$ cat config.mk
export PLATFORM = asap7
export DESIGN_NAME = dispense_cmd_initiator
export DESIGN_NICKNAME = d
export VERILOG_FILES = /design/src/rtl/dispense_cmd_initiator.sv
export SDC_FILE = /design/constraint.sdc
export NUM_CORES = 1
export LEC_CHECK = 0
export ABC_AREA = 1
export BUFFER_PORTS_ARGS = -buffer_cell BUFx2_ASAP7_75t_R
export CAP_MARGIN = 20
export CELL_PAD_IN_SITES_DETAIL_PLACEMENT = 0
export CELL_PAD_IN_SITES_GLOBAL_PLACEMENT = 2
export CORE_UTILIZATION = 41
export CORNER = TC
export CTS_CLUSTER_DIAMETER = 20
export DETAILED_ROUTE_END_ITERATION = 10
export PLACE_DENSITY_LB_ADDON = 0.25
export SETUP_SLACK_MARGIN = 50.0
export SLEW_MARGIN = 10
export SYNTH_ARGS = -nofsm -noshare
export SYNTH_HDL_FRONTEND = slang
export SYNTH_SLANG_ARGS = --single-unit
$ cat constraint.sdc
# times in ps, capacitances in fF
create_clock -name clk -period 380 [get_ports clk]
set_input_delay 38 -clock clk [delete_from_list [all_inputs] [get_ports clk]]
set_output_delay 38 -clock clk [all_outputs]
set_load 1 [all_outputs]
$ cat src/rtl/dispense_cmd_initiator.sv
// Host-side sequencer for the GPIO dispense protocol: drives motor-state, amount and
// candyflag to the dispenser, tracks its handshake line and reports a status per request.
module dispense_cmd_initiator #(
  parameter int SETUP_CYCLES   = 1_100_000,
  parameter int HOLD_CYCLES    = 2_080_000,
  parameter int TIMEOUT_CYCLES = 48_000_000,
  parameter int CNT_W          = 26
) (
  input  logic       clk,
  input  logic       rst,
  // Request port: a request transfers on a clock edge where req_valid and req_ready are both 1.
  // req_ready is 1 only while idle; the request fields are sampled on that same edge.
  input  logic       req_valid,
  output logic       req_ready,
  input  logic [2:0] req_state,
  input  logic [1:0] req_amount,
  input  logic       req_dispense,
  input  logic       handshake_i,
  output logic [2:0] state_o,
  output logic [1:0] amount_o,
  output logic       candyflag_o,
  output logic       done,
  output logic [1:0] status,
  output logic [2:0] fsm_state
);

  typedef enum logic [2:0] {
    S_IDLE    = 3'd0,
    S_MOVE    = 3'd1,
    S_SETUP   = 3'd2,
    S_ASSERT  = 3'd3,
    S_RELEASE = 3'd4,
    S_FIN     = 3'd5
  } state_t;

  localparam logic [1:0] ST_OK      = 2'b00;
  localparam logic [1:0] ST_TIMEOUT = 2'b01;
  localparam logic [1:0] ST_STALE   = 2'b10;
  localparam logic [1:0] ST_BAD_AMT = 2'b11;

  localparam logic [CNT_W-1:0] SETUP_LAST   = CNT_W'(SETUP_CYCLES - 1);
  localparam logic [CNT_W-1:0] HOLD_LAST    = CNT_W'(HOLD_CYCLES - 1);
  localparam logic [CNT_W-1:0] TIMEOUT_LAST = CNT_W'(TIMEOUT_CYCLES - 1);
  localparam logic [CNT_W-1:0] CNT_MAX      = {CNT_W{1'b1}};

  state_t           state, next_state;
  logic [CNT_W-1:0] cnt;
  logic             hs_meta, hs_s;
  logic             accept;
  logic [2:0]       state_n;
  logic [1:0]       amount_n;
  logic             flag_n;
  logic [1:0]       status_n;

  assign accept    = req_valid & req_ready;
  assign fsm_state = state;

  // The handshake comes from another clock domain; every decision uses the resynchronised copy.
  always_ff @(posedge clk) begin
    if (rst) begin
      hs_meta <= 1'b0;
      hs_s    <= 1'b0;
    end else begin
      hs_meta <= handshake_i;
      hs_s    <= hs_meta;
    end
  end

  always_comb begin
    next_state = state;
    state_n    = state_o;
    amount_n   = amount_o;
    flag_n     = candyflag_o;
    status_n   = status;
    unique case (state)
      S_IDLE: begin
        if (accept) begin
          if (!req_dispense) begin
            state_n    = req_state;
            next_state = S_MOVE;
          end else if (req_amount == 2'b11) begin
            status_n   = ST_BAD_AMT;
            next_state = S_FIN;
          end else begin
            state_n    = 3'b000;
            amount_n   = req_amount;
            next_state = S_SETUP;
          end
        end
      end
      S_MOVE: begin
        if (cnt == HOLD_LAST) begin
          state_n    = 3'b000;
          status_n   = ST_OK;
          next_state = S_FIN;
        end
      end
      S_SETUP: begin
        flag_n = 1'b0;
        if (cnt == SETUP_LAST) begin
          // A handshake already high here belongs to some earlier exchange, so never strobe.
          if (hs_s) begin
            status_n   = ST_STALE;
            amount_n   = 2'b00;
            next_state = S_FIN;
          end else begin
            flag_n     = 1'b1;
            next_state = S_ASSERT;
          end
        end
      end
      S_ASSERT: begin
        if (hs_s) begin
          flag_n     = 1'b0;
          next_state = S_RELEASE;
        end else if (cnt == TIMEOUT_LAST) begin
          flag_n     = 1'b0;
          amount_n   = 2'b00;
          status_n   = ST_TIMEOUT;
          next_state = S_FIN;
        end
      end
      S_RELEASE: begin
        if (!hs_s) begin
          amount_n   = 2'b00;
          status_n   = ST_OK;
          next_state = S_FIN;
        end else if (cnt == TIMEOUT_LAST) begin
          amount_n   = 2'b00;
          status_n   = ST_TIMEOUT;
          next_state = S_FIN;
        end
      end
      S_FIN: begin
        next_state = S_IDLE;
      end
      default: begin
        next_state = S_IDLE;
      end
    endcase
  end

  // Registered outputs; done and req_ready are decoded from the state being entered.
  always_ff @(posedge clk) begin
    if (rst) begin
      state       <= S_IDLE;
      cnt         <= '0;
      state_o     <= 3'b000;
      amount_o    <= 2'b00;
      candyflag_o <= 1'b0;
      done        <= 1'b0;
      status      <= ST_OK;
      req_ready   <= 1'b0;
    end else begin
      state       <= next_state;
      state_o     <= state_n;
      amount_o    <= amount_n;
      candyflag_o <= flag_n;
      status      <= status_n;
      done        <= (next_state == S_FIN);
      req_ready   <= (next_state == S_IDLE);
      if (next_state != state) begin
        cnt <= '0;
      end else if (cnt != CNT_MAX) begin
        cnt <= cnt + 1'b1;
      end
    end
  end

endmodule

Word-level counts from Yosys, hierarchy flattened. Cells that the tools add are included.

Bits in registers: 41. Bits of input ports: 10. Output and inout port bits: 13.

Add/subtract/negate cells: 1. Equal/unequal tests: 21. Muxes and demuxes: 39. Bitwise operators: 1. Reduce and logical (&&, ||, !) cells: 11.

Operators with widths (number): 26-bit by 21-bit equality test with 1-bit output, second input constant (2); 3-bit two-way mux (13); 2-bit two-way mux (17); 26-bit by 1-bit adder with 26-bit output, second input constant (1); 26-bit equality test, second input constant (1); 26-bit != test, second input constant (1); 2-bit != test, second input constant (8); 3-bit case mux with 5 select lines (1); 2-bit case mux with 5 select lines (1); 2-bit case mux with 4 select lines (1); 8-bit AND reduction (1); 7-bit AND reduction (1); 3-bit by 2-bit equality test with 1-bit output, second input constant (2); 3-bit equality test, second input constant (2); 3-bit logical NOT (2); 3-bit != test, second input constant (2); 3-bit case mux with 2 select lines (1); 5-bit nonzero test (1); 1-bit two-way mux (4); 4-bit AND reduction (1); 2-bit nonzero test (2); 4-bit nonzero test (1); 3-bit by 1-bit equality test with 1-bit output, second input constant (1); 3-bit != test (1); 5 further kinds (5).

Logic depth before layout (Yosys ltp). Gate-level depths: netlist (run 1).

Depth after elaboration: 7. Depth in mapped cells: 12. Gate-level depth less buffers: 11.

Least setup slack after synthesis (run 1). OpenSTA, ideal clock, no wires.

Path type: register to register. Start: register cnt[0]. End: register cnt[0]. Setup time: 20.9 ps. Data arrival time: 322.2 ps. Data required time: 359.1 ps. Setup slack: 36.9 ps. Cell stages (with the launch flop): 12. Buffers on the path: 1. Period minus slack after synthesis: 343.1 ps. Cells stage by stage: DFFHQNx1 NOR2x2 NAND2x2 NOR2x2 NAND2x2 NOR2x2 OAI21x1 NOR2x1 AOI21x1 NAND2x2 BUFx12f NOR3x2.

Cells in the longest elaborated chain, start to end: 6. Elaborated cells on any way between the ends: 13. Classes of those cells: add/sub: 1; eq/ne: 5; mux: 6; reduce/logical: 1.

RTL lines: from (decl) (RTL line 47) `logic [CNT_W-1:0] cnt;`; from (signal assigned) (RTL line 165) `cnt <= cnt + 1'b1;`; 26-bit equality test (RTL line 116, 128); 3-bit two-way mux (RTL line 116, 128); 3-bit two-way mux, on equally long branches (RTL line 124, 113); 3-bit case mux with 5 select lines (RTL line 75) `unique case (state)`; 3-bit != test (RTL line 162) `if (next_state != state) begin`; 2-bit OR reduction (no source line).

Several ways; a longest one is shown, not always the timed one. A chain may end at the register's enable or synchronous reset.

Final worst setup path (run 1).
Start: register cnt[19]. End: register cnt[5].

Same word-level chain as after synthesis.

==> results.sh, run 1 <==
export IMPL_netlist_instances=375
export IMPL_cts_root_buf="BUFx4"
export IMPL_status="finished clean"
export IMPL_crit_type="reg2reg"
export IMPL_final_max_slew_viol_count=0
export IMPL_ys_top_cells_by_count="NOR2x1, NAND2x1, INVx1"
export IMPL_rsz0062_at_grt="true"
export IMPL_start_kind="flip-flop"
export IMPL_holdCritStartpoint="rst"
export IMPL_initial_utilization=0.418
export IMPL_period_needed_ps=323
export IMPL_yosys_area_top_type="DFFHQNx1"
export IMPL_drt_iter0_drc=31
export IMPL_yosys_warnings=1
export IMPL_setup_tns_ps=0
export IMPL_final_nets=452
export IMPL_die_x_um=13.0
export IMPL_cts_sinks=41
export IMPL_crit_path_max_fanout=9
export IMPL_clockBufferDepth=2
export IMPL_yosysUniqueCellTypes=32
export IMPL_r2r_start="cnt[19]"
export IMPL_netlist_area_sq_um=49.5
export IMPL_async_flop_share=0
export IMPL_grt_ovfl_total=0
export IMPL_fin_crit_sh=0.849
export IMPL_cts_clk_slew_worst_paths_ps=25
export IMPL_required_ps=426
export IMPL_wl_per_cell_um=1.68
export IMPL_route_detailed_drc=0
export IMPL_setup_viol=0
export IMPL_clk_latency_ps=58
export IMPL_vdd_drop_max_mv=3.38
export IMPL_leakage_nw=54.0
export IMPL_hp_class="in2reg"
export IMPL_r2r_setup_slack_ps=57
export IMPL_grt_pass1_vias=2959
export IMPL_min_to="state_o[1]"
export IMPL_core_sq_um=118
export IMPL_syn_avg_cell_area_sq_um=0.132
export IMPL_tightest_slew_ps=92.0
export IMPL_ys_ff_latch=41
export IMPL_port_buffers=22
export IMPL_crit_arrival_ps=369
export IMPL_finalPower_uw=460
export IMPL_rr_endpoint="cnt[5]"
export IMPL_dp_hpwl_um=660
export IMPL_vias_per_cell=5.95
export IMPL_vias=3114
export IMPL_cts_tree="done"
export IMPL_cp_startpoint="cnt[19]"
export IMPL_routed_wl_m3_um=448
export IMPL_relSlewSlack=0.712
export IMPL_synthToLayoutAreaGrowth_pct=17.3
export IMPL_cap_viol_max_count=0
export IMPL_power_per_cell_area_mw_per_mm2=7920
export IMPL_grt_start_max_net_pins=25
export IMPL_n_antenna_cell=0
export IMPL_finalHoldViolations=0
export IMPL_holdPathStages=2
export IMPL_syn_num_nets=385
export IMPL_std_cell_rows=40
export IMPL_synthTopCellsByArea="DFFHQNx1, NOR3x2, NOR2x1"
export IMPL_ant_nets=0
export IMPL_routabilityCongestion=0.530
export IMPL_routed_wl_um=877
export IMPL_wl_m2_um=372
export IMPL_synth_most_common_cell="NOR2x1"
export IMPL_clock_skew_ps=3.33
export IMPL_drive_gt1_frac=0.381
export IMPL_track_usage=0.0658
export IMPL_synth_seq_area_share=0.241
export IMPL_ys_flop_type="DFFHQNx1"
export IMPL_m4_length_um=41
export IMPL_dieArea_sq_um=169
export IMPL_htreeDepth=2
export IMPL_cp_end_kind="flip-flop"
export IMPL_reg2regPathDepth=10
export IMPL_io_pins=23
export IMPL_fp_dieH_um=13.0
export IMPL_grt_pass1_wl_um=1400
export IMPL_synth_top_area_frac=0.241
export IMPL_fmax_ghz=3.10
export IMPL_cts_made_buffers=5
export IMPL_first_pass_iters=2
## worst max-delay path, cell delays in order, from the launching register on
cell,delay (ps)
DFFHQNx1,71
NOR2x1,30
AND2x2,32
NAND3x1,20
NOR2x2,24
OAI21x1,19
NOR2x1,18
AOI21x1,20
NAND2x2,19
BUFx10,36
NOR3x1,16
## repair_timing
| action | CTS | global route |
|---|---|---|
| hold buffers | 3 | 1 |
| endpoints found under the setup margin | 26 | 26 |
| setup buffers | 11 | 22 |
| cloned | 0 | 2 |
| resized for setup | 7 | 16 |
| pin swaps | 5 | 13 |
| endpoints found under the hold margin | 3 | 1 |
## stage by stage
step / setup slack, ps / cells / cell area [sq um] / hold WS [ps] / utilization
finish: 57.2 / 523 / 58.1 / 8.26 / 0.491
global route: 43.7 / 523 / 58.1 / 7.08 / 0.491
CTS: 50.0 / 498 / 55.1 / 0.223 / 0.465
detailed placement: 29.3 / 476 / 52.7 / 50.1 / 0.445
global placement: 32.4 / 476 / 52.7 / 48.9 / 0.445
floorplan: 45.6 / 375 / 49.6 / 45.1 / -
## cells by family after synthesis
kind of cell	count (synthesis)	synth area share
flops	41	0.241
compound gates	50	0.113
xor+xnor	22	0.0712
simple gates	203	0.494
buf+inv	59	0.0807
## placed cells by master (no fill, tap or decap), types with 5 or more instances in the layout
cell type / n
AND2x2: 11
AND3x1: 9
AO21x1: 7
AOI21x1: 14
BUFx2: 27
BUFx3: 38
BUFx4: 5
DFFHQNx1: 38
INVx1: 43
NAND2x1: 51
NAND2x2: 6
NAND3x1: 7
NOR2x1: 64
NOR2x2: 8
NOR3x1: 13
NOR3x2: 21
OA21x2: 9
OAI21x1: 18
OR3x1: 5
XOR2x2: 18
## state kept, by name (all words and copies together) (netlist names), 2 cells and up
name       cells
state_o        3
fsm_state      3
cnt           26
amount_o       2
status         2
## where the power goes
part / total (mW) / internal [mW] / switching (mW) / leakage [nW]
Combinational: 0.218 / 0.0808 / 0.137 / 43.6
Clock: 0.0923 / 0.0484 / 0.0439 / 1.28
Sequential: 0.150 / 0.142 / 0.00805 / 9.18
Total: 0.460 / 0.272 / 0.189 / 54.0
## layout make-up
cell class | instances | area (sq um)
tap | 80 | 2.33
multi-input combinational | 275 | 33.9
sequential | 41 | 12.0
fill | 597 | 60.3
inverter | 48 | 2.20
clock buffer | 8 | 0.991
timing repair buffer | 71 | 6.71
## layer usage
layer	part of all wire	vias to the layer above	track usage
M2	0.42	1717	0.147
M1	-	1301	-
M4	0.047	14	0.0201
M6	0	0	0
M3	0.51	82	0.137
M7	0	-	0
M5	0.017	0	0.0153
## worst max path at each step
| stage | slack [ps] | to | depth (start not counted) |
|---|---|---|---|
| 3_3_place_gp | 32 | cnt[6] | 11 |
| 4_1_cts | 50 | cnt[8] | 11 |
| 6_report | 57 | cnt[5] | 10 |
| 2_1_floorplan | 46 | cnt[0] | 11 |
| 5_1_grt | 44 | cnt[5] | 10 |
| 3_5_place_dp | 29 | cnt[8] | 11 |
Power figures use the tool's default switching activity.
==> run 2, diff against run 1 <==
==> constraint.sdc (replaced) <==
# times in ps, capacitances in fF
create_clock -name clk -period 305 [get_ports clk]
set_input_delay 30.5 -clock clk [delete_from_list [all_inputs] [get_ports clk]]
set_output_delay 30.5 -clock clk [all_outputs]
set_load 1 [all_outputs]
==> results.sh, run 2 (same netlist as run 1, synthesis figures left out) <==
export IMPL_fin_ws_ps=-6.84
export IMPL_max_stage_delay_ps=59
export IMPL_tightest_slew_ps=65.5
export IMPL_crit_cells=11
export IMPL_htreeDepth=2
export IMPL_critPathBufInv=1
export IMPL_required_ps=351
export IMPL_relSlewSlack=0.795
export IMPL_setup_viol=27
export IMPL_fmax_ghz=3.21
export IMPL_routed_wl_um=908
export IMPL_status="complete, but fails checks"
export IMPL_routabilityCongestion=0.529
export IMPL_route_detailed_drc=0
export IMPL_vias_per_cell=5.71
export IMPL_crit_path_max_fanout=8
export IMPL_final_nets=506
export IMPL_port_buffers=22
export IMPL_n_antenna_cell=0
export IMPL_rsz0062_at_grt="true"
export IMPL_io_pins=23
export IMPL_dp_cells=552
export IMPL_timing_hold_ws_ps=2.00
export IMPL_cp_slowest_cell="DFFHQNx1"
export IMPL_clk_latency_ps=58
export IMPL_cts_tree="done"
export IMPL_crit_type="reg2reg"
export IMPL_power_per_cell_area_mw_per_mm2=9640
export IMPL_std_cell_rows=40
export IMPL_grt_pass1_wl_um=1500
export IMPL_initial_utilization=0.418
export IMPL_final_util=0.528
export IMPL_largest_reg_flops=26
export IMPL_grt_ovfl_total=0
export IMPL_cts_made_buffers=5
export IMPL_first_pass_iters=3
export IMPL_setup_tns_ps=-89.2
export IMPL_dieArea_sq_um=169
export IMPL_layout_cells_non_filler=577
export IMPL_period_needed_ps=312
export IMPL_finalHoldViolations=0
export IMPL_start_kind="flip-flop"
export IMPL_holdPathStages=2
export IMPL_die_x_um=13.0
export IMPL_crit_arrival_ps=358
export IMPL_dp_hpwl_um=757
export IMPL_cts_root_buf="BUFx4"
export IMPL_cts_sinks=41
export IMPL_reg2regPathDepth=11
export IMPL_cp_end_kind="flip-flop"
export IMPL_drt_iter0_drc=48
export IMPL_largest_register="cnt"
export IMPL_hp_class="in2reg"
export IMPL_grt_start_max_net_pins=14
export IMPL_vias=3297
export IMPL_fin_crit_sh=1.02
export IMPL_crit_family="simple AND/OR/NAND/NOR gates"
export IMPL_core_sq_um=118
export IMPL_wl_per_cell_um=1.57
export IMPL_crit_chain="NOR2x1 > NAND2x2 > NOR2x2 > NAND2x1 > NOR2x1 > AOI21x1 > NAND2x1 > OAI21x1 > NAND2x2 > BUFx10 > NOR3x2"
export IMPL_fp_dieH_um=13.0
export IMPL_clock_skew_ps=3.56
export IMPL_final_common_cell="BUFx3"
export IMPL_grt_pass1_vias=3238
export IMPL_vdd_drop_max_mv=4.93
export IMPL_track_usage=0.0706
export IMPL_drive_gt1_frac=0.441
export IMPL_clockBufferDepth=2
export IMPL_leakage_nw=63.6
export IMPL_ant_nets=0
export IMPL_synthToLayoutAreaGrowth_pct=26.2
export IMPL_cap_viol_max_count=0
export IMPL_violations="negative setup slack"
export IMPL_mostFrequentLayoutCells="BUFx3, NOR2x1, NAND2x1"
export IMPL_cts_clk_slew_worst_paths_ps=24
export IMPL_final_max_slew_viol_count=0
[run 2: cell types whose count changed in the layout (fill, tap and decap cells not counted), moves of 2 or more]
cell	previous run	this run
DFFHQNx2	3	0
INVx2	4	1
BUFx16f	2	0
INVx1	43	46
DFFHQNx1	38	41
BUFx4f	0	2
BUFx3	38	86
BUFx6f	3	10
NAND2x1	51	48
NAND2x2	6	9
[run 2: per-layer routing]
layer	vias to the layer above	wire [um]	global-route usage
M4	15	49	0.0211
M5	0	13	0.0146
M1	1408	-	-
M7	-	0	0
M6	0	0	0
M2	1794	370	0.154
M3	80	475	0.152
[run 2: path summary, 6_finish.rpt]
kind | start | endpoint | slack (ps)
setup reg to reg | cnt[3] | cnt[20] | -7
hold reg to reg | hs_meta | hs_s | 51
setup / recovery | cnt[3] | cnt[20] | -7
hold / removal | rst | state_o[2] | 2
[run 2: power breakdown]
group	total (mW)	switching (mW)	internal (mW)
sequential	0.186	0.00944	0.177
clock	0.113	0.0532	0.0602
combinational	0.303	0.179	0.124
[run 2: through the flow]
step                      setup WS [ps]  area (sq um)  power, mW
after floorplan                   -29.2          49.6      0.418
after global placement            -5.17          59.6      0.482
after detailed placement          -5.46          59.6      0.483
after CTS                         -1.71          62.0      0.604
after global routing              -20.0          62.5      0.625
final                             -6.84          62.5      0.603
[run 2: cell type report]
| class | instances | area, sq um |
|---|---|---|
| fill | 658 | 55.9 |
| multi-input combinational | 275 | 33.8 |
| sequential | 41 | 12.0 |
| timing repair buffer | 125 | 11.3 |
| tap | 80 | 2.33 |
| inverter | 48 | 2.16 |
| clock buffer | 8 | 0.991 |
[run 2: repair_timing]
action,CTS,global route
gates resized for setup,6,3
hold buffers,4,0
endpoints found under the setup margin,34,38
hold endpoints to repair,4,0
pin swaps,25,9
setup buffers,9,4
[run 2: worst reg2reg max path: stages (launching register included)]
cell and delay [ps]:
DFFHQNx1 59, NOR2x1 25, NAND2x2 27, NOR2x2 25, NAND2x1 20, NOR2x1 19
AOI21x1 18, NAND2x1 15, OAI21x1 20, NAND2x2 18, BUFx10 33, NOR3x2 22
==> run 3, diff against run 2 <==
--- a/config.mk
+++ b/config.mk
@@ -16,6 +16,7 @@
 export DETAILED_ROUTE_END_ITERATION = 10
 export PLACE_DENSITY_LB_ADDON = 0.25
 export SETUP_SLACK_MARGIN = 50.0
+export SKIP_LAST_GASP = 1
 export SLEW_MARGIN = 10
 export SYNTH_ARGS = -nofsm -noshare
 export SYNTH_HDL_FRONTEND = slang
==> results.sh, run 3 (same netlist as run 1, synthesis figures left out) <==
export IMPL_fin_ws_ps=-3.34
export IMPL_track_usage=0.0705
export IMPL_status="complete, but fails checks"
export IMPL_wl_per_cell_um=1.56
export IMPL_initial_utilization=0.418
export IMPL_cap_viol_max_count=0
export IMPL_crit_type="reg2reg"
export IMPL_cts_root_buf="BUFx4"
export IMPL_critPathBufInv=1
export IMPL_top_usage_layer="M2"
export IMPL_final_util=0.526
export IMPL_cts_made_buffers=5
export IMPL_vias=3285
export IMPL_start_kind="flip-flop"
export IMPL_dieArea_sq_um=169
export IMPL_finalHoldViolations=0
export IMPL_use_m2=0.155
export IMPL_cts_sinks=41
export IMPL_ant_nets=0
export IMPL_vdd_drop_max_mv=4.93
export IMPL_fin_crit_sh=1.01
export IMPL_synthToLayoutAreaGrowth_pct=25.8
export IMPL_io_pins=23
export IMPL_use_m3=0.151
export IMPL_htreeDepth=2
export IMPL_clock_skew_ps=3.36
export IMPL_drt_iter0_drc=57
export IMPL_drive_gt1_frac=0.440
export IMPL_final_max_slew_viol_count=0
export IMPL_cp_end_kind="flip-flop"
export IMPL_final_nets=505
export IMPL_largest_reg_flops=26
export IMPL_relSlewSlack=0.797
export IMPL_std_cell_rows=40
export IMPL_mostFrequentLayoutCells="BUFx3, NOR2x1, NAND2x1"
export IMPL_first_pass_iters=3
export IMPL_power_per_cell_area_mw_per_mm2=9640
export IMPL_fmax_ghz=3.24
export IMPL_violations="negative setup slack"
export IMPL_period_needed_ps=308
export IMPL_clk_latency_ps=57
export IMPL_cp_slowest_cell="DFFHQNx1"
export IMPL_crit_path_max_fanout=5
export IMPL_crit_arrival_ps=354
export IMPL_n_antenna_cell=0
export IMPL_core_sq_um=118
export IMPL_use_m4=0.0211
export IMPL_setup_viol=22
export IMPL_largest_register="cnt"
export IMPL_dp_hpwl_um=757
export IMPL_max_stage_delay_ps=65
export IMPL_port_buffers=22
export IMPL_final_common_cell="BUFx3"
export IMPL_crit_chain="NOR2x2 > NAND2x2 > NOR2x2 > NAND2x1 > NOR2x1 > AOI21x1 > NAND2x1 > OAI21x1 > NAND2x2 > BUFx3 > NOR3x2"
export IMPL_rsz0062_at_grt="true"
export IMPL_dpl_instance_area_sq_um=59.6
export IMPL_dp_worst_setup_slack_ps=-5.46
export IMPL_route_detailed_drc=0
export IMPL_grt_pass1_wl_um=1500
export IMPL_vias_per_cell=5.70
export IMPL_grt_start_max_net_pins=14
export IMPL_design_area_sq_um=62.3
export IMPL_routabilityCongestion=0.529
export IMPL_cts_tree="done"
export IMPL_required_ps=351
export IMPL_routed_wl_um=901
export IMPL_fp_dieH_um=13.0
export IMPL_clockBufferDepth=2
export IMPL_cts_clk_slew_worst_paths_ps=24
export IMPL_grt_ovfl_total=0
export IMPL_hp_class="in2reg"
export IMPL_grt_pass1_vias=3232
export IMPL_tightest_slew_ps=64.8
export IMPL_setup_tns_ps=-38.3
export IMPL_leakage_nw=63.1
export IMPL_die_x_um=13.0
export IMPL_crit_family="simple AND/OR/NAND/NOR gates"
[run 3: worst paths after layout]
check               start         end  slack (ps)  depth (start not counted)
setup / recovery   cnt[1]     cnt[17]          -3                         11
hold / removal        rst  state_o[2]           2                          2
setup reg to reg   cnt[1]     cnt[17]          -3                         11
hold reg to reg   hs_meta        hs_s          51                          1
[run 3: routing by layer]
layer,part of all wire,wire length [um]
M2,0.41,373
M3,0.52,467
M4,0.052,47
M5,0.013,12
M6,0,0
M7,0,0
[run 3: final cells by class]
cell class                 count  area [sq um]
multi-input combinational    275          33.8
timing repair buffer         124          11.1
sequential                    41          12.0
tap                           80          2.33
inverter                      48          2.16
clock buffer                   8         0.991
fill                         658          56.1
[run 3: repair_timing]
| item | 4_1_cts | 5_1_grt |
|---|---|---|
| setup endpoints to repair | 34 | 38 |
| setup buffers | 9 | 3 |
| hold endpoints to repair | 4 | 0 |
| pin swaps | 24 | 10 |
| cloned | 0 | 0 |
| gates resized for setup | 5 | 2 |
| hold buffers | 4 | 0 |
[run 3: where the power goes]
part	total (mW)	switching [mW]	internal, mW
clock	0.113	0.0529	0.0602
combinational	0.301	0.178	0.123
sequential	0.187	0.00948	0.177
total	0.601	0.241	0.360
[run 3: stage by stage]
stage                     power [mW]  std cells  hold WS (ps)
after floorplan                0.418        375          37.6
after global placement         0.482        552          50.6
after detailed placement       0.483        552          51.6
after CTS                      0.602        573        0.0647
after global routing           0.623        576         0.139
final                          0.601        576          1.55
